The PDK used here is IHP SG13G2 with a modified .lib file: the timing, capacitance and power values were changed, while the .lef, .gds and wire RC files are unchanged. All results below are for the modified .lib, and differ from what the original PDK gives.

`config.mk`:
```
export PLATFORM = ihp-sg13g2
export DESIGN_NAME = stack_viewer
export DESIGN_NICKNAME = d
export VERILOG_FILES = /design/src/rtl/stack_viewer.sv
export SDC_FILE = /design/constraint.sdc
export NUM_CORES = 1
export LEC_CHECK = 0
export ABC_AREA = 1
export BUFFER_PORTS_ARGS = -buffer_cell sg13g2_buf_2
export CAP_MARGIN = 20
export CELL_PAD_IN_SITES_DETAIL_PLACEMENT = 1
export CELL_PAD_IN_SITES_GLOBAL_PLACEMENT = 2
export CORE_MARGIN = 20
export CORE_UTILIZATION = 35
export DETAILED_ROUTE_END_ITERATION = 16
export LIB_FILES = /design/modified/sg13g2_stdcell_typ_1p20V_25C.lib
export PLACE_DENSITY = 0.91
export SYNTH_ARGS = -nofsm -noshare
export SYNTH_HDL_FRONTEND = slang
export SYNTH_SLANG_ARGS = --single-unit
```
`constraint.sdc`:
```
create_clock -name CLOCK_50 -period 1.8 [get_ports CLOCK_50]
set_input_delay 0.09 -clock CLOCK_50 [delete_from_list [all_inputs] [get_ports CLOCK_50]]
set_output_delay 0.09 -clock CLOCK_50 [all_outputs]
set_load 0.005 [all_outputs]
```
`src/rtl/stack_viewer.sv`:
```
// Read-only viewer for the RPN calculator stack: walks a cursor down from the top of stack,
// continuously re-reads the selected entry and shows data and address on seven-segment digits.
module stack_viewer #(
    parameter int ADDR_W = 5
) (
    input  logic              CLOCK_50,
    input  logic              reset,
    input  logic [ADDR_W:0]   sp,
    input  logic              step_up,
    input  logic              step_down,
    output logic [ADDR_W-1:0] rd_addr,
    input  logic [7:0]        rd_data,
    output logic [ADDR_W-1:0] cursor,
    output logic              empty,
    output logic [6:0]        HEX0,
    output logic [6:0]        HEX1,
    output logic [6:0]        HEX4,
    output logic [6:0]        HEX5,
    output logic [1:0]        dbg_state_o
);

    typedef enum logic [1:0] {
        S_ADDR    = 2'd0,
        S_WAIT    = 2'd1,
        S_CAPTURE = 2'd2
    } state_t;

    localparam logic [ADDR_W:0]   DEPTH_V = (ADDR_W+1)'(1 << ADDR_W);
    localparam logic [ADDR_W:0]   ONE_S   = 1;
    localparam logic [ADDR_W-1:0] ONE_A   = 1;
    localparam logic [6:0]        SEG_BLANK = 7'b1111111;
    localparam logic [6:0]        SEG_DASH  = 7'b0111111;

    state_t            state_q, state_d;
    logic              load_addr, do_capture;

    logic              up_q, down_q;
    logic              up_edge, down_edge;
    logic [ADDR_W:0]   sp_c, sp_q;
    logic [ADDR_W-1:0] cursor_q, cursor_d;
    logic [ADDR_W-1:0] rd_addr_q, addr_d;
    logic [7:0]        data_cap_q;
    logic [ADDR_W-1:0] addr_cap_q;
    logic              empty_q, shown_q;
    logic [7:0]        addr_pad;

    function automatic logic [6:0] seg7(input logic [3:0] nib);
        logic [6:0] s;
        case (nib)
            4'h0: s = 7'b1000000;
            4'h1: s = 7'b1111001;
            4'h2: s = 7'b0100100;
            4'h3: s = 7'b0110000;
            4'h4: s = 7'b0011001;
            4'h5: s = 7'b0010010;
            4'h6: s = 7'b0000010;
            4'h7: s = 7'b1111000;
            4'h8: s = 7'b0000000;
            4'h9: s = 7'b0010000;
            4'hA: s = 7'b0001000;
            4'hB: s = 7'b0000011;
            4'hC: s = 7'b1000110;
            4'hD: s = 7'b0100001;
            4'hE: s = 7'b0000110;
            default: s = 7'b0001110;
        endcase
        return s;
    endfunction

    // A stack pointer beyond the RAM depth is treated as a full stack.
    always_comb begin
        sp_c = sp;
        if (sp > DEPTH_V) begin
            sp_c = DEPTH_V;
        end
    end

    assign up_edge   = step_up & ~up_q;
    assign down_edge = step_down & ~down_q;

    always_comb begin
        cursor_d = cursor_q;
        if (sp_c != sp_q) begin
            cursor_d = '0;
        end else if (up_edge && down_edge) begin
            cursor_d = cursor_q;
        end else if (up_edge) begin
            if (({1'b0, cursor_q} + ONE_S) < sp_c) begin
                cursor_d = cursor_q + ONE_A;
            end
        end else if (down_edge) begin
            if (cursor_q != '0) begin
                cursor_d = cursor_q - ONE_A;
            end
        end
    end

    // The address uses next-cycle cursor so a step or push seen now is read in this pass.
    always_comb begin
        addr_d = '0;
        if (sp_c != '0) begin
            addr_d = sp_c[ADDR_W-1:0] - ONE_A - cursor_d;
        end
    end

    always_ff @(posedge CLOCK_50) begin
        if (reset) begin
            state_q <= S_ADDR;
        end else begin
            state_q <= state_d;
        end
    end

    always_comb begin
        state_d = S_ADDR;
        case (state_q)
            S_ADDR:    state_d = S_WAIT;
            S_WAIT:    state_d = S_CAPTURE;
            S_CAPTURE: state_d = S_ADDR;
            default:   state_d = S_ADDR;
        endcase
    end

    always_comb begin
        load_addr  = 1'b0;
        do_capture = 1'b0;
        case (state_q)
            S_ADDR:    load_addr  = 1'b1;
            S_CAPTURE: do_capture = 1'b1;
            default: begin
                load_addr  = 1'b0;
                do_capture = 1'b0;
            end
        endcase
    end

    always_ff @(posedge CLOCK_50) begin
        if (reset) begin
            up_q       <= 1'b0;
            down_q     <= 1'b0;
            sp_q       <= '0;
            cursor_q   <= '0;
            rd_addr_q  <= '0;
            data_cap_q <= '0;
            addr_cap_q <= '0;
            empty_q    <= 1'b1;
            shown_q    <= 1'b0;
        end else begin
            up_q     <= step_up;
            down_q   <= step_down;
            sp_q     <= sp_c;
            cursor_q <= cursor_d;
            if (load_addr) begin
                rd_addr_q <= addr_d;
            end
            if (do_capture) begin
                data_cap_q <= rd_data;
                addr_cap_q <= rd_addr_q;
                empty_q    <= (sp_c == '0);
                shown_q    <= 1'b1;
            end
        end
    end

    // Nothing is shown until the first capture after reset completes.
    always_comb begin
        addr_pad = '0;
        addr_pad[ADDR_W-1:0] = addr_cap_q;
        HEX0 = SEG_BLANK;
        HEX1 = SEG_BLANK;
        HEX4 = SEG_BLANK;
        HEX5 = SEG_BLANK;
        if (shown_q && empty_q) begin
            HEX0 = SEG_DASH;
            HEX1 = SEG_DASH;
            HEX4 = SEG_DASH;
            HEX5 = SEG_DASH;
        end else if (shown_q) begin
            HEX0 = seg7(data_cap_q[3:0]);
            HEX1 = seg7(data_cap_q[7:4]);
            HEX4 = seg7(addr_pad[3:0]);
            HEX5 = seg7(addr_pad[7:4]);
        end
    end

    assign rd_addr     = rd_addr_q;
    assign cursor      = cursor_q;
    assign empty       = empty_q;
    assign dbg_state_o = state_q;

endmodule
```
`ihp-sg13g2_excerpts/config.mk`:
```
# From ihp-sg13g2/config.mk (excerpt)
# A value set with ?= is a default, which the design's own settings replace.
export DONT_USE_CELLS += \
sg13g2_lgcp_1 \
sg13g2_sighold \
sg13g2_slgcp_1 \
sg13g2_dfrbp_2
export CORE_MARGIN ?= 17.5
export PLACE_DENSITY ?= 0.65
export MIN_ROUTING_LAYER    ?= Metal2
export MAX_ROUTING_LAYER    ?= Metal5
```
`ihp-sg13g2_excerpts/tech.lef`:
```
# From ihp-sg13g2/lef/sg13g2_tech.lef (excerpt)
LAYER Metal1
  TYPE ROUTING ;
  DIRECTION HORIZONTAL ;
  PITCH 0.42 ;
  WIDTH 0.16 ;
END Metal1
LAYER Metal2
  TYPE ROUTING ;
  DIRECTION VERTICAL ;
  PITCH 0.48 ;
  WIDTH 0.20 ;
END Metal2
LAYER Metal3
  TYPE ROUTING ;
  DIRECTION HORIZONTAL ;
  PITCH 0.42 ;
  WIDTH 0.20 ;
END Metal3
LAYER Metal4
  TYPE ROUTING ;
  DIRECTION VERTICAL ;
  PITCH 0.48 ;
  WIDTH 0.20 ;
END Metal4
LAYER Metal5
  TYPE ROUTING ;
  DIRECTION HORIZONTAL ;
  PITCH 0.42 ;
  WIDTH 0.20 ;
END Metal5
# From ihp-sg13g2/lef/sg13g2_stdcell.lef (excerpt)
SITE CoreSite
  CLASS CORE ;
  SIZE 0.48 BY 3.78 ;
END CoreSite
```
`ihp-sg13g2_excerpts/setRC.tcl`:
```
# From ihp-sg13g2/setRC.tcl (excerpt)
# kohm/um and pF/um, for estimates until the routed wires are extracted.
set_layer_rc -layer Metal2 -resistance 2.53519E-03 -capacitance 1.69121E-04
set_layer_rc -layer Metal3 -resistance 1.54329E-03 -capacitance 1.82832E-04
set_layer_rc -layer Metal4 -resistance 6.31424E-04 -capacitance 1.66454E-04
set_layer_rc -layer Metal5 -resistance 6.84051E-04 -capacitance 8.57431E-05
set_wire_rc -signal -resistance 2.07259E-03 -capacitance 1.73072E-04
set_wire_rc -clock -resistance 2.48603E-03 -capacitance 1.44812E-04
```
`ihp-sg13g2_excerpts/modified/cells.lib`:
```
/* modified .lib: these are not the original PDK's values */
/* An excerpt, not the whole library; the values are the modified ones that the flow read. Cells:
   for some kinds of gate, the type with the most total area after synthesis of the first run. Some
   cells of the worst setup path after synthesis of the first run are included. Delay tables are
   given for some arcs of that path, cut to the rows and columns near its slews and loads. Where
   several tables fit an arc's edges, the slowest sets its delay; tables that set no delay on this
   path are left out. Further tables are examples, with their first few index points only.
   Everything else is left out. */
/* /design/modified/sg13g2_stdcell_typ_1p20V_25C.lib (modified) */
library (sg13g2_stdcell_typ_1p20V_25C) {
  delay_model : table_lookup;
  capacitive_load_unit (1,pf);
  leakage_power_unit : "1pW";
  time_unit : "1ns";
  voltage_unit : "1V";
  input_threshold_pct_fall : 50;
  input_threshold_pct_rise : 50;
  nom_voltage : 1.2;
  output_threshold_pct_fall : 50;
  output_threshold_pct_rise : 50;
  slew_lower_threshold_pct_fall : 20;
  slew_lower_threshold_pct_rise : 20;
  slew_upper_threshold_pct_fall : 80;
  slew_upper_threshold_pct_rise : 80;
  power_lut_template (POWER_7x7ds1) {
    variable_1 : input_transition_time;
    variable_2 : total_output_net_capacitance;
  }
  lu_table_template (TIMING_DELAY_7x7ds1) {
    variable_1 : input_net_transition;
    variable_2 : total_output_net_capacitance;
  }
  power_lut_template (passive_POWER_7x1ds1) {
    variable_1 : input_transition_time;
  }
  cell (sg13g2_a22oi_1) {
    area : 10.8486;
    cell_leakage_power : 156.917;
    pin (Y) {
      direction : "output";
      function : "!((A1*A2)+(B1*B2))";
      max_capacitance : 0.3;
      timing () {
        related_pin : "A1";
        timing_sense : negative_unate;
        timing_type : combinational;
        cell_rise (TIMING_DELAY_7x7ds1) {
          index_1 ("0.0186, 0.0966, 0.174");
          index_2 ("0.001, 0.0234");
          values ( \
            "0.0730017, 0.250493", \
            "0.110738, 0.295456", \
            "0.133178, 0.332882" \
          );
        }
      }
    }
    pin (A1) {
      direction : "input";
      capacitance : 0.002576;
    }
    pin (A2) {
      direction : "input";
      capacitance : 0.00256942;
    }
    pin (B1) {
      direction : "input";
      capacitance : 0.00252143;
    }
    pin (B2) {
      direction : "input";
      capacitance : 0.00250277;
    }
  }
  cell (sg13g2_and2_1) {
    area : 9.072;
    cell_leakage_power : 107.336;
    pin (X) {
      direction : "output";
      function : "(A*B)";
      max_capacitance : 0.3;
      timing () {
        related_pin : "A";
        timing_sense : positive_unate;
        timing_type : combinational;
        cell_fall (TIMING_DELAY_7x7ds1) {
          index_1 ("0.0186, 0.0966, 0.174");
          index_2 ("0.001, 0.0234, 0.039");
          values ( \
            "0.043413, 0.0864695, 0.113361", \
            "0.0692519, 0.113382, 0.140382", \
            "0.0853568, 0.130721, 0.15788" \
          );
        }
      }
    }
    pin (A) {
      direction : "input";
      capacitance : 0.00231373;
    }
    pin (B) {
      direction : "input";
      capacitance : 0.00230787;
    }
  }
  cell (sg13g2_buf_1) {
    area : 7.2576;
    cell_leakage_power : 100.388;
    pin (X) {
      direction : "output";
      function : "A";
      max_capacitance : 0.3;
      timing () {
        related_pin : "A";
        timing_sense : positive_unate;
        timing_type : combinational;
        cell_rise (TIMING_DELAY_7x7ds1) {
          index_1 ("0.0186, 0.0966, 0.174");
          index_2 ("0.001, 0.0234");
          values ( \
            "0.0506949, 0.117621", \
            "0.0846338, 0.152213", \
            "0.105864, 0.174195" \
          );
        }
      }
    }
    pin (A) {
      direction : "input";
      capacitance : 0.00205968;
    }
  }
  cell (sg13g2_dfrbpq_1) {
    area : 48.9888;
    cell_leakage_power : 403.308;
    pin (Q) {
      direction : "output";
      function : "IQ";
      max_capacitance : 0.3;
      timing () {
        related_pin : "CLK";
        timing_sense : non_unate;
        timing_type : rising_edge;
        cell_rise (TIMING_DELAY_7x7ds1) {
          index_1 ("0.0186, 0.0966");
          index_2 ("0.001, 0.0234, 0.039");
          values ( \
            "0.137555, 0.194969, 0.233087", \
            "0.170617, 0.228538, 0.266758" \
          );
        }
      }
    }
    pin (CLK) {
      direction : "input";
      capacitance : 0.00293586;
      internal_power () {
        rise_power (passive_POWER_7x1ds1) {
          index_1 ("0.0186, 0.0966, 0.174");
          values ( \
            "0.00817463, 0.00788877, 0.00790831" \
          );
        }
      }
    }
    pin (D) {
      direction : "input";
      capacitance : 0.0015048;
    }
    pin (RESET_B) {
      direction : "input";
      capacitance : 0.00539186;
    }
    ff (IQ,IQN) {
      clear : "RESET_B'";
      clocked_on : "CLK";
      next_state : "D";
    }
  }
  cell (sg13g2_inv_1) {
    area : 5.4432;
    cell_leakage_power : 81.2741;
    pin (Y) {
      direction : "output";
      function : "!(A)";
      max_capacitance : 0.3;
      internal_power () {
        related_pin : "A";
        rise_power (POWER_7x7ds1) {
          index_1 ("0.0186, 0.0966");
          index_2 ("0.001, 0.0234, 0.039");
          values ( \
            "0.00101731, 0.0013082, 0.0013042", \
            "0.00101701, 0.00114627, 0.00119763" \
          );
        }
      }
    }
    pin (A) {
      direction : "input";
      capacitance : 0.00212191;
    }
  }
  cell (sg13g2_inv_2) {
    area : 7.2576;
    pin (Y) {
      direction : "output";
      function : "!(A)";
      max_capacitance : 0.6;
      timing () {
        related_pin : "A";
        timing_sense : negative_unate;
        timing_type : combinational;
        cell_fall (TIMING_DELAY_7x7ds1) {
          index_1 ("0.0186, 0.0966");
          index_2 ("0.001, 0.0468");
          values ( \
            "0.0167837, 0.0695169", \
            "0.0331916, 0.113732" \
          );
        }
      }
    }
    pin (A) {
      direction : "input";
      capacitance : 0.00419941;
    }
  }
  cell (sg13g2_nand2_2) {
    area : 10.8864;
    pin (Y) {
      direction : "output";
      function : "!(A*B)";
      max_capacitance : 0.6;
      timing () {
        related_pin : "B";
        timing_sense : negative_unate;
        timing_type : combinational;
        cell_fall (TIMING_DELAY_7x7ds1) {
          index_1 ("0.0186, 0.0966, 0.174");
          index_2 ("0.001, 0.0468");
          values ( \
            "0.0308566, 0.12253", \
            "0.0527671, 0.156541", \
            "0.0650682, 0.185567" \
          );
        }
      }
    }
    pin (A) {
      direction : "input";
      capacitance : 0.00581528;
    }
    pin (B) {
      direction : "input";
      capacitance : 0.00594166;
    }
  }
  cell (sg13g2_nand2b_1) {
    area : 9.072;
    cell_leakage_power : 153.055;
    pin (Y) {
      direction : "output";
      function : "!(!A_N*B)";
      max_capacitance : 0.3;
    }
    pin (A_N) {
      direction : "input";
      capacitance : 0.00233187;
    }
    pin (B) {
      direction : "input";
      capacitance : 0.00314638;
    }
  }
  cell (sg13g2_nor2_1) {
    area : 7.2576;
    cell_leakage_power : 53.9003;
    pin (Y) {
      direction : "output";
      function : "!(A+B)";
      max_capacitance : 0.3;
      internal_power () {
        related_pin : "B";
        rise_power (POWER_7x7ds1) {
          index_1 ("0.0186, 0.0966");
          index_2 ("0.001, 0.0234, 0.039");
          values ( \
            "0.00178203, 0.00211535, 0.00211735", \
            "0.00171549, 0.00191327, 0.00194161" \
          );
        }
      }
    }
    pin (A) {
      direction : "input";
      capacitance : 0.00279743;
    }
    pin (B) {
      direction : "input";
      capacitance : 0.00268554;
    }
  }
  cell (sg13g2_nor2b_2) {
    area : 12.7008;
    pin (Y) {
      direction : "output";
      function : "!(A+!B_N)";
      max_capacitance : 0.6;
      timing () {
        related_pin : "A";
        timing_sense : negative_unate;
        timing_type : combinational;
        cell_fall (TIMING_DELAY_7x7ds1) {
          index_1 ("0.0186, 0.0966");
          index_2 ("0.001, 0.0468, 0.078");
          values ( \
            "0.0158412, 0.0602074, 0.0887099", \
            "0.0310434, 0.0967055, 0.127527" \
          );
        }
      }
    }
    pin (A) {
      direction : "input";
      capacitance : 0.00521792;
    }
    pin (B_N) {
      direction : "input";
      capacitance : 0.00246603;
    }
  }
  cell (sg13g2_o21ai_1) {
    area : 9.072;
    cell_leakage_power : 113.976;
    pin (Y) {
      direction : "output";
      function : "!((A1+A2)*B1)";
      max_capacitance : 0.3;
      timing () {
        related_pin : "A1";
        timing_sense : negative_unate;
        timing_type : combinational;
        cell_rise (TIMING_DELAY_7x7ds1) {
          index_1 ("0.0186, 0.0966, 0.174");
          index_2 ("0.001, 0.0234");
          values ( \
            "0.0875624, 0.292951", \
            "0.124906, 0.335402", \
            "0.149188, 0.371732" \
          );
        }
      }
    }
    pin (A1) {
      direction : "input";
      capacitance : 0.00266352;
    }
    pin (A2) {
      direction : "input";
      capacitance : 0.00263907;
    }
    pin (B1) {
      direction : "input";
      capacitance : 0.00253561;
    }
  }
  cell (sg13g2_tiehi) {
    area : 7.2576;
    cell_leakage_power : 77.2279;
    pin (L_HI) {
      direction : "output";
      function : "1";
    }
  }
  cell (sg13g2_xnor2_1) {
    area : 14.5152;
    cell_leakage_power : 223.982;
    pin (Y) {
      direction : "output";
      function : "!(A^B)";
      max_capacitance : 0.3;
      timing () {
        related_pin : "B";
        timing_sense : positive_unate;
        timing_type : combinational;
        when : "A";
        cell_fall (TIMING_DELAY_7x7ds1) {
          index_1 ("0.0186, 0.0966, 0.174");
          index_2 ("0.001, 0.0234, 0.039");
          values ( \
            "0.0899249, 0.203987, 0.283515", \
            "0.129947, 0.247026, 0.326829", \
            "0.155935, 0.27446, 0.354235" \
          );
        }
      }
    }
    pin (A) {
      direction : "input";
      capacitance : 0.00550935;
    }
    pin (B) {
      direction : "input";
      capacitance : 0.00498654;
    }
  }
}
```
# results with the modified .lib
### After elaboration in Yosys (flattened, before gate mapping)

Memory sizes are Yosys's and may differ from the RTL's. A register that Yosys moved wholly into a read port is not among the register bits.
Cells that the tools add are included.

* add/subtract/negate cells: 5
* $lt $le $gt $ge: 2
* equal/unequal tests: 3
* muxes and demuxes: 26
* bitwise gates (word level): 5
* reduce and logical (&&, ||, !) cells: 6

Operators with widths (number)
* $mux 7: 8
* $mux 5: 7
* $mux 4: 6
* $pmux 7 s2: 1
* $sub 5x1->5 const B: 2
* $add 5x1->6 const B: 1
* $gt 6x6->1 const B: 1
* $logic_not 6->1: 1
* $lt 6x6->1: 1
* $mux 6: 1
* $ne 6x6->1: 1
* $reduce_bool 6->1: 1
* $add 5x1->5 const B: 1
* $reduce_bool 5->1: 1
* $sub 5x5->5: 1
* $pmux 2 s2: 1
* $not 1->1: 3
* $and 1x1->1: 2
* $eq 2x1->1 const B: 1
* $eq 2x2->1 const B: 1
* $logic_and 1x1->1: 2
* $logic_not 2->1: 1
* $mux 1: 2

* register bits after elaboration: 35
* ROM bits: 336
* bits of input ports: 18
* output and inout bits: 41
* logic and storage cells: 60
* memories: 3

Memory list
* (no name shown): words 16, bits a word 7, read ports 1, clocked after memory_dff 1, wr ports 0, RTL line 49 `case (nib)`
* (no name shown): words 16, bits a word 7, read ports 1, clocked after memory_dff 1, wr ports 0, RTL line 49
* (no name shown): words 16, bits a word 7, read ports 1, clocked after memory_dff 1, wr ports 0, RTL line 49

### Longest topological paths before layout

Gate-level depths: netlist of the first run.

* depth after elaboration: 9
* depth in mapped cells: 25
* mapped depth without buffers: 25

### Worst setup path after synthesis of the first run

Ideal clock, no wire load.

* path type: flip-flop to flip-flop
* from: reg cursor_q[1] (netlist: cursor[1])
* to: reg rd_addr_q[4] (netlist: rd_addr[4])
* setup time: 0.102 ns
* data arrival time: 1.283 ns
* data required time: 1.698 ns
* path slack: 0.415 ns
* stages on the path, launching flop included: 22
* path buffers: 0
* period minus slack after synthesis: 1.385 ns
* cells stage by stage: dfrbpq_1 > nand2_2 > xnor2_1 > nand2_1 > nand2_2 > nor2_2 > nor2_2 > nor2_2 > inv_2 > nor2_1 > nor3_2 > nor2b_2 > nor2_2 > and2_1 > nor2_2 > nor2b_2 > nor2b_2 > nor2b_2 > nor3_2 > nor3_2 > nor2b_2 > nor2b_2

* word-level cells in the longest chain between the ends: 8
* elaborated cells between the ends (all ways): 13
* those cells by class: 4 x add/sub; 1 x order compare; 7 x mux; 1 x reduce/logical

Ends and longest elaborated chain
* start: declaration: RTL line 40 `logic [ADDR_W-1:0] cursor_q, cursor_d;`
* start signal: assignment: RTL line 152 `cursor_q <= cursor_d;`
* $add 5x1->6 (tied with other cells): RTL line 88 `if (({1'b0, cursor_q} + ONE_S) < sp_c) begin`
* $lt 6x6->1 / $mux 5 (equally long branches): RTL line 88, 92
* $mux 5, on equally long branches: RTL line 88, 91
* $mux 5: RTL line 87 `end else if (up_edge) begin`
* $mux 5 (*): RTL line 85 `end else if (up_edge && down_edge) begin`
* $mux 5 (*): RTL line 83 `if (sp_c != sp_q) begin`
* $sub 5x5->5 (*): RTL line 102 `addr_d = sp_c[ADDR_W-1:0] - ONE_A - cursor_d;`
* $mux 5 (*): RTL line 101 `if (sp_c != '0) begin`
* end signal: assignment: RTL line 154 `rd_addr_q <= addr_d;`
* end: declaration: RTL line 41 `logic [ADDR_W-1:0] rd_addr_q, addr_d;`

Every way passes the cells marked *; elsewhere a longest branch is shown, timed or not.
A chain may end at the register's enable or synchronous reset.

### Worst setup path in the final report of the first run

* from: in step_up
* to: reg rd_addr_q[4] (netlist: rd_addr[4])

* word-level cells in the longest chain between the ends: 6
* elaborated cells between the ends (all ways): 7
* those cells by class: 1 x add/sub; 4 x mux; 1 x bitwise; 1 x reduce/logical

Ends and longest elaborated chain
* start: declaration: RTL line 9 `input logic step_up,`
* $and 1x1->1 (*): RTL line 78 `assign up_edge = step_up & ~up_q;`
* $mux 5 / $logic_and 1x1->1 (equally long branches): RTL line 87, 85
* $mux 5 (*): RTL line 85
* $mux 5 (*): RTL line 83
* $sub 5x5->5 (*): RTL line 102
* $mux 5 (*): RTL line 101

Marks and branches as above.

### Use of the excerpt's cells after synthesis of the first run

Instances and area
* dfrbpq_1: number 56, area 2743.4 µm²
* nor2_1: number 107, area 776.6 µm²
* inv_1: number 48, area 261.3 µm²
* nand2b_1: number 25, area 226.8 µm²
* o21ai_1: number 21, area 190.5 µm²
* nor2b_2: number 11, area 139.7 µm²
* a22oi_1: number 12, area 130.2 µm²
* buf_1: number 11, area 79.8 µm²
* xnor2_1: number 5, area 72.6 µm²
* nand2_2: number 4, area 43.5 µm²
* inv_2: number 4, area 29.0 µm²
* and2_1: number 3, area 27.2 µm²
* tiehi: number 1, area 7.3 µm²
* other types (18): number 120, area 1224.7 µm²
* total: number 428, area 5952.6 µm²

### Cell delays on the worst setup path before layout of the first run

Ideal clock, no wire load.

* path type: flip-flop to flip-flop
* clock arrival at the launching flip-flop: 0.0000 ns

Arc by arc
* dfrbpq_1: pins CLK->Q, edges rise->rise, input transition 0.0000 ns, fanout 7, load 0.0253 pF, cell delay 0.1915 ns, arrival at the output 0.1915 ns
* nand2_2: pins B->Y, edges rise->fall, input transition 0.0973 ns, fanout 5, load 0.0195 pF, cell delay 0.0949 ns, arrival at the output 0.2864 ns
* xnor2_1: pins B->Y, edges fall->fall, input transition 0.0719 ns, fanout 3, load 0.0084 pF, cell delay 0.1556 ns, arrival at the output 0.4421 ns
* nand2_1: pins A->Y, edges fall->rise, input transition 0.0921 ns, fanout 1, load 0.0059 pF, cell delay 0.0562 ns, arrival at the output 0.4982 ns
* nand2_2: pins A->Y, edges rise->fall, input transition 0.0512 ns, fanout 1, load 0.0054 pF, cell delay 0.0432 ns, arrival at the output 0.5414 ns
* nor2_2: pins A->Y, edges fall->rise, input transition 0.0319 ns, fanout 1, load 0.0053 pF, cell delay 0.0446 ns, arrival at the output 0.5860 ns
* nor2_2: pins A->Y, edges rise->fall, input transition 0.0323 ns, fanout 3, load 0.0102 pF, cell delay 0.0319 ns, arrival at the output 0.6179 ns
* nor2_2: pins B->Y, edges fall->rise, input transition 0.0231 ns, fanout 6, load 0.0180 pF, cell delay 0.0670 ns, arrival at the output 0.6849 ns
* inv_2: pins A->Y, edges rise->fall, input transition 0.0725 ns, fanout 3, load 0.0078 pF, cell delay 0.0389 ns, arrival at the output 0.7238 ns
* nor2_1: pins B->Y, edges fall->rise, input transition 0.0266 ns, fanout 1, load 0.0053 pF, cell delay 0.0501 ns, arrival at the output 0.7738 ns
* nor3_2: pins C->Y, edges rise->fall, input transition 0.0544 ns, fanout 1, load 0.0051 pF, cell delay 0.0296 ns, arrival at the output 0.8035 ns
* nor2b_2: pins A->Y, edges fall->rise, input transition 0.0237 ns, fanout 2, load 0.0080 pF, cell delay 0.0420 ns, arrival at the output 0.8454 ns
* nor2_2: pins B->Y, edges rise->fall, input transition 0.0417 ns, fanout 2, load 0.0073 pF, cell delay 0.0276 ns, arrival at the output 0.8730 ns
* and2_1: pins A->X, edges fall->fall, input transition 0.0198 ns, fanout 1, load 0.0050 pF, cell delay 0.0515 ns, arrival at the output 0.9246 ns
* nor2_2: pins B->Y, edges fall->rise, input transition 0.0228 ns, fanout 2, load 0.0049 pF, cell delay 0.0348 ns, arrival at the output 0.9594 ns
* nor2b_2: pins B_N->Y, edges rise->rise, input transition 0.0309 ns, fanout 3, load 0.0108 pF, cell delay 0.0898 ns, arrival at the output 1.0492 ns
* nor2b_2: pins A->Y, edges rise->fall, input transition 0.0500 ns, fanout 1, load 0.0051 pF, cell delay 0.0267 ns, arrival at the output 1.0759 ns
* nor2b_2: pins A->Y, edges fall->rise, input transition 0.0205 ns, fanout 3, load 0.0133 pF, cell delay 0.0537 ns, arrival at the output 1.1296 ns
* nor3_2: pins C->Y, edges rise->fall, input transition 0.0578 ns, fanout 1, load 0.0053 pF, cell delay 0.0307 ns, arrival at the output 1.1602 ns
* nor3_2: pins B->Y, edges fall->rise, input transition 0.0269 ns, fanout 1, load 0.0054 pF, cell delay 0.0686 ns, arrival at the output 1.2288 ns
* nor2b_2: pins A->Y, edges rise->fall, input transition 0.0568 ns, fanout 1, load 0.0051 pF, cell delay 0.0282 ns, arrival at the output 1.2570 ns
* nor2b_2: pins A->Y, edges fall->rise, input transition 0.0204 ns, fanout 1, load 0.0015 pF, cell delay 0.0258 ns, arrival at the output 1.2828 ns

* data arrival time: 1.2828 ns
* data required time: 1.6980 ns
* path slack: 0.4152 ns

# results with the modified .lib
==> results.md, run 1 <==
* Outcome: complete, no violations
* Post-CTS setup repair buffer count at 0
* Area delta synth->final at 18.3%
* Root buffer cell: buf_4
* Area of the core at 16200 sq um
* Synthesized area at 5950 sq um
* Most used flip-flop cell after synthesis: dfrbpq_1
* IO Pins at 59
* Crit end category: flip-flop
* Avg WL per Cell at 21.9 microns
* CTS Buf Count at 9
* Yosys reg bits at 56
* Mapped Cells at roughly 430
* Via count at 2865
* Fin Hold WS at 0.0409 ns
* Fin Setup TNS at 0 ns
* Clock Sinks at 56
* Die Ht at 170 microns
* Worst vdd ir at about 4.1 mV
* Min-Delay Path Class: input pin to flip-flop
* YS warnings at 1
* CP cell instances: dlygate4sd3_1, buf_2, inv_1, nor2_1, inv_2, nor2_1, inv_1, o21ai_1, nor2_2, nor2_2, nor2b_2, nor2b_2, nor2b_2, nor2b_2, nor2b_2, nor3_2, nor3_2, nor2b_2, nor2b_2
* Cell count after placement at 542
* WL final at approximately 12 mm
* Gpl congestion at 0.513
* Leakage at between 0.6 and 0.7 uW
* Period minus WS final at 1.63 ns
* Die area at 29000 sq um
* Area contributors post-synth: dfrbpq_1 46%, nor2_1 13%, inv_1 4.4%, nand2b_1 3.8%, nand2_1 3.8%
* Commonest cells post-synth: 107 x nor2_1, 56 x dfrbpq_1, 48 x inv_1
* WP buf/inv at 5
* Worst path required time at just under 2 ns
* Post-route antenna net violation count at 0
* Max-cap violations at 0
* Register area share after synthesis at 46.1%
* Crit-path leading delay family: simple AND/OR/NAND/NOR gates
* Pwr dens at between 200 and 300 nW/um^2
* Die width at 170 microns
* GR Layer Usage Metal4 at 0%
* Tapcells at 0
* First-pass iteration count of the detailed router at 4
* Iteration-0 DRC Markers at 80
* Initial core utilization at 36.7%
* Metal3 usage at 9.49%
* H-tree depth at 3
* Clock Latency Late Sink at around 0.25 ns
* Non-Filler Instances at 553
* Clock Path Buffers at 2
* Fmax at 614 MHz
* GR Util All Layers at 5.94%
* Fillers at 1221
* Critical path depth in cells at 19
* Rows at 33
* Top-count cell post-synth: nor2_1
* Drt drc at 0
* Tcrit/Tclk final at 90.5%
* Clk_skew at about 0.0096 ns
* Hold Path Depth at 2
* Synth cell types at 31
* Kind of critical path: input pin to flip-flop
* RSZ-0062 raised after global routing: false
* Pin count of the biggest net entering global routing at 9
* Slowest Stage Delay on Critical Path at around 0.35 ns
* Via density per instance at 5.18
* Reg clk slew, reported paths at about 0.060 ns
* PortBufs at 58
* Final setup viols at 0
* Ant diodes at 0
* Post-synth top area share at 46.1%
* Crit-path max FO at 8
* Max-fanout violation count at 0
* Arrival time at the worst endpoint at around 1.8 ns
* First-pass GRT wire length at 19.5 mm
* Slew margin rel. at between 80 and 90%
* Grt ovf at 0
* Layout cell share with drive strength beyond 1 at a little over a fifth
* Final Util at 43.4%
* Startpoint type of the worst setup path: input pin
* Critical Path Most Common Cell: nor2b_2
* Fin. Hold Viols at 0
* Worst slew pin tran at 0.347 ns
* Worst path slowest cell: dlygate4sd3_1
* Final HPWL from detailed placement at 9.85 mm
* Metal2 usage at approximately 15%
* Antenna violations before repair at 0
* Pwr Total at around 2000 uW
* Syn avg cell area at 13.9 sq um
* Area leader, netlist: dfrbpq_1
* Vias in the first global route at 3106
* Final slew viol count at 0
* R2R cell count at 24
* Fin nets at 573
* CTS tree: built
* Busiest grt layer: Metal2
[power breakdown]
| part | switching (uW) | internal, uW |
|---|---|---|
| Sequential | 24.3 | 1330 |
| Clock | 275 | 102 |
| Combinational | 179 | 88.0 |
[final cells by class]
class                   instances  area (sq um)  share of cell area (%)
multi-input cells             305          2790                    39.6
flip-flops and latches         56          2750                    39.0
repair buffers                 73           653                    9.27
tie cells                      56           406                    5.77
inverters                      54           319                    4.53
clock buffers                   9           131                    1.85
[cells by family after synthesis]
kind of cell | after synthesis | share of synthesized area [%]
AO/OA/AOI/OAI | 51 | 8.50
XOR/XNOR | 8 | 1.95
buffers and inverters | 66 | 6.95
flip-flops | 56 | 46.1
other | 1 | 0.122
AND/OR/NAND/NOR | 246 | 36.4
[metal layers]
metal   part of all wire, %  up-vias  routed length (microns)
Metal5                    0        -                        0
Metal2                   55     1246                     6620
Metal1                    -     1585                        -
Metal3                   44       34                     5320
Metal4                  1.4        0                      169
[stage by stage]
stage	cell area, sq um	worst slack (ns)
6_report	7050	0.170
2_1_floorplan	6350	0.415
3_3_place_gp	6880	0.244
4_1_cts	7040	0.162
3_5_place_dp	6880	0.188
5_1_grt	7050	0.0187
[final timing paths]
path,startpoint,endpoint,slack (ns)
hold / removal,reset,shown_q,0.04
setup reg to reg,cursor[2],rd_addr[4],0.20
setup / recovery,step_up,rd_addr[4],0.17
hold reg to reg,addr_cap_q[4],addr_cap_q[4],0.26
[layout by cell type (no fill, tap or decap), types with 11 or more instances in the layout]
cell type / synthesis / final
tiehi: 1 / 56
nand2_1: 31 / 31
nor2_2: 16 / 16
a22oi_1: 12 / 12
buf_1: 11 / 13
nor2b_2: 11 / 11
nor3_2: 12 / 12
dfrbpq_1: 56 / 54
inv_1: 48 / 48
buf_2: 0 / 58
nand2b_1: 25 / 25
o21ai_1: 21 / 21
a21oi_1: 13 / 13
nor2_1: 107 / 107
nor3_1: 23 / 23
[worst register-to-register path, stage delays in order, from the launching register on]
cell,delay [ns]
dfrbpq_1,0.24
inv_2,0.08
nor3_2,0.10
nor2_1,0.06
nor2_1,0.07
nor2_1,0.04
nor2_2,0.03
nand2_1,0.05
nor2_2,0.07
nor2_2,0.06
nor2_1,0.06
nor3_2,0.03
nor2b_2,0.06
nor2b_2,0.03
nor2b_1,0.06
nor2_2,0.04
nor2b_2,0.05
nor2b_2,0.03
nor2b_2,0.06
nor2b_2,0.03
nor2b_2,0.06
nor3_2,0.04
nor3_2,0.07
nor2b_2,0.03
nor2b_2,0.03
[timing repair]
item                                   4_1_cts  5_1_grt
gates resized for setup                      0        2
hold buffers                                 2        0
endpoints found under the hold margin        2        0
setup endpoints to repair                    0        2
Note: power is estimated with default switching activity, not from simulation.
==> inputs of run 2 (changes only) <==
--- a/config.mk
+++ b/config.mk
@@ -14,7 +14,10 @@
 export CORE_UTILIZATION = 35
 export DETAILED_ROUTE_END_ITERATION = 16
 export LIB_FILES = /design/modified/sg13g2_stdcell_typ_1p20V_25C.lib
+export MAX_ROUTING_LAYER = Metal4
 export PLACE_DENSITY = 0.91
+export SETUP_SLACK_MARGIN = 0.3
+export SKIP_CTS_REPAIR_TIMING = 1
 export SYNTH_ARGS = -nofsm -noshare
 export SYNTH_HDL_FRONTEND = slang
 export SYNTH_SLANG_ARGS = --single-unit
# results with the modified .lib
==> results.md, run 2 (synthesis gave the netlist of run 1 again) <==
* First-pass GRT wire length at 19.6 mm
* Final instance area at 7180 sq um
* Vias in the first global route at between 3000 and 4000
* Via density per instance at 5.21
* Drt drc at 0
* Antenna violations before repair at 0
* Post-route setup slack at between 0.15 and 0.2 ns
* Min-Delay Path Class: input pin to flip-flop
* GR Util All Layers at 8.25%
* H-tree depth at 3
* RSZ-0062 raised after global routing: true
* Ant diodes at 0
* Clock Path Buffers at 2
* Pwr dens at 279 nW/um^2
* Clock Sinks at 56
* WL final at 12.4 mm
* Final setup viols at 0
* Metal2 usage at 14.9%
* Clk_skew at 0.00888 ns
* Reg clk slew, reported paths at 0.06 ns
* Area delta synth->final at 20.6%
* Fin Hold WS at roughly 0.04 ns
* Layout cell share with drive strength beyond 1 at 24.2%
* Commonest non-fill, non-tap cell in the layout: nor2_1
* CTS tree: built
* Kind of critical path: flip-flop to flip-flop
* Rows at 33
* Final slew viol count at 0
* Max-fanout violation count at 0
* Leakage at 0.669 uW
* Die width at 170 microns
* First-pass iteration count of the detailed router at 4
* Pin count of the biggest net entering global routing at 9
* Fin Setup TNS at 0 ns
* Die area at 29000 sq um
* Metal4 Wirelength at 135 microns
* Worst path required time at a little under 2 ns
* Placed Area at 6880 sq um
* Initial core utilization at roughly 37%
* Grt ovf at 0
* Metal3 wire len at 5.36 mm
* Fin nets at slightly below 600
* Startpoint type of the worst setup path: flip-flop
* Area of the core at 16200 sq um
* Period minus WS final at 1.64 ns
* Post-route antenna net violation count at 0
* Crit-path max FO at 7
* Tapcells at 0
* Commonest cells after routing, fill and taps aside: 102 x nor2_1, 59 x buf_2, 56 x tiehi
* Via count at between 2000 and 3000
* Busiest grt layer: Metal2
* CTS Buf Count at 9
* Avg WL per Cell at about 22 microns
* Crit end category: flip-flop
* GR Layer Usage Metal4 at 0%
* Fin. Hold Viols at 0
* PortBufs at 58
* Final HPWL from detailed placement at 9.85 mm
* Tcrit/Tclk final at 91.1%
* Die Ht at 170 microns
* Slew margin rel. at 90.2%
* Worst vdd ir at between 4 and 5 mV
* Pre-CTS WS at approximately 0.19 ns
* Outcome: complete, no violations
* Worst slew pin tran at roughly 0.25 ns
* Root buffer cell: buf_4
* IO Pins at 59
* Max-cap violations at 0
* Fillers at 1227
* Iteration-0 DRC Markers at 127
* Metal3 usage at approximately a tenth
* Clock Latency Late Sink at 0.25 ns
* Arrival time at the worst endpoint at approximately 1.8 ns
* Gpl congestion at about 0.63
* Fmax at 610 MHz
* Metal2 Wirelength at between 6 and 7 mm
run 2: changes by cell type in the layout (fill, tap and decap cells not counted), sizes merged:
cell,before,now
buf,80,88
run 2: layout make-up:
cell class	instances	area [sq um]	area share, %
multi-input combinational	305	2840	39.6
sequential	56	2750	38.3
timing repair buffer	81	728	10.1
tie	56	406	5.66
inverter	54	323	4.50
clock buffer	9	131	1.82
run 2: power by group:
part,switching (uW),total [uW],internal [uW]
clock network,273,376,102
registers,24.6,1350,1330
logic,184,276,91.6
run 2: critical path, stage by stage (launching register included):
cell      delay (ns)
dfrbpq_2        0.21
nand2_2         0.09
buf_1           0.09
xnor2_1         0.15
nand2_1         0.06
nand2_2         0.05
nor2_2          0.05
nor2_2          0.04
nor2_2          0.10
inv_2           0.06
nor2_1          0.07
nor3_1          0.05
nor4_2          0.08
nor2_2          0.05
inv_1           0.04
nor2b_1         0.03
nor2_2          0.04
nor2b_2         0.12
nor2_2          0.04
nor2_2          0.05
nor3_2          0.03
nor2b_2         0.04
nor2b_2         0.02
run 2: metal layers:
layer,up-vias,part of all wire (%)
Metal1,1600,-
Metal2,1289,56
Metal3,32,43
Metal4,0,1.1
Metal5,-,0
run 2: worst paths after layout:
kind,slack (ns),endpoint,depth (start not counted),startpoint
setup / recovery,0.16,rd_addr[4],22,cursor[1]
setup reg to reg,0.16,rd_addr[4],22,cursor[1]
hold reg to reg,0.26,addr_cap_q[4],2,addr_cap_q[4]
hold / removal,0.04,data_cap_q[5],3,rd_data[5]
run 2: stage by stage:
stage / util [%] / instances / total power (uW)
5_1_grt: 44.2 / 561 / 2120
4_1_cts: 43.2 / 551 / 2020
6_report: 44.2 / 561 / 2000
3_5_place_dp: 42.4 / 542 / 1640
3_3_place_gp: 42.4 / 542 / 1630
2_1_floorplan: - / 483 / 1550
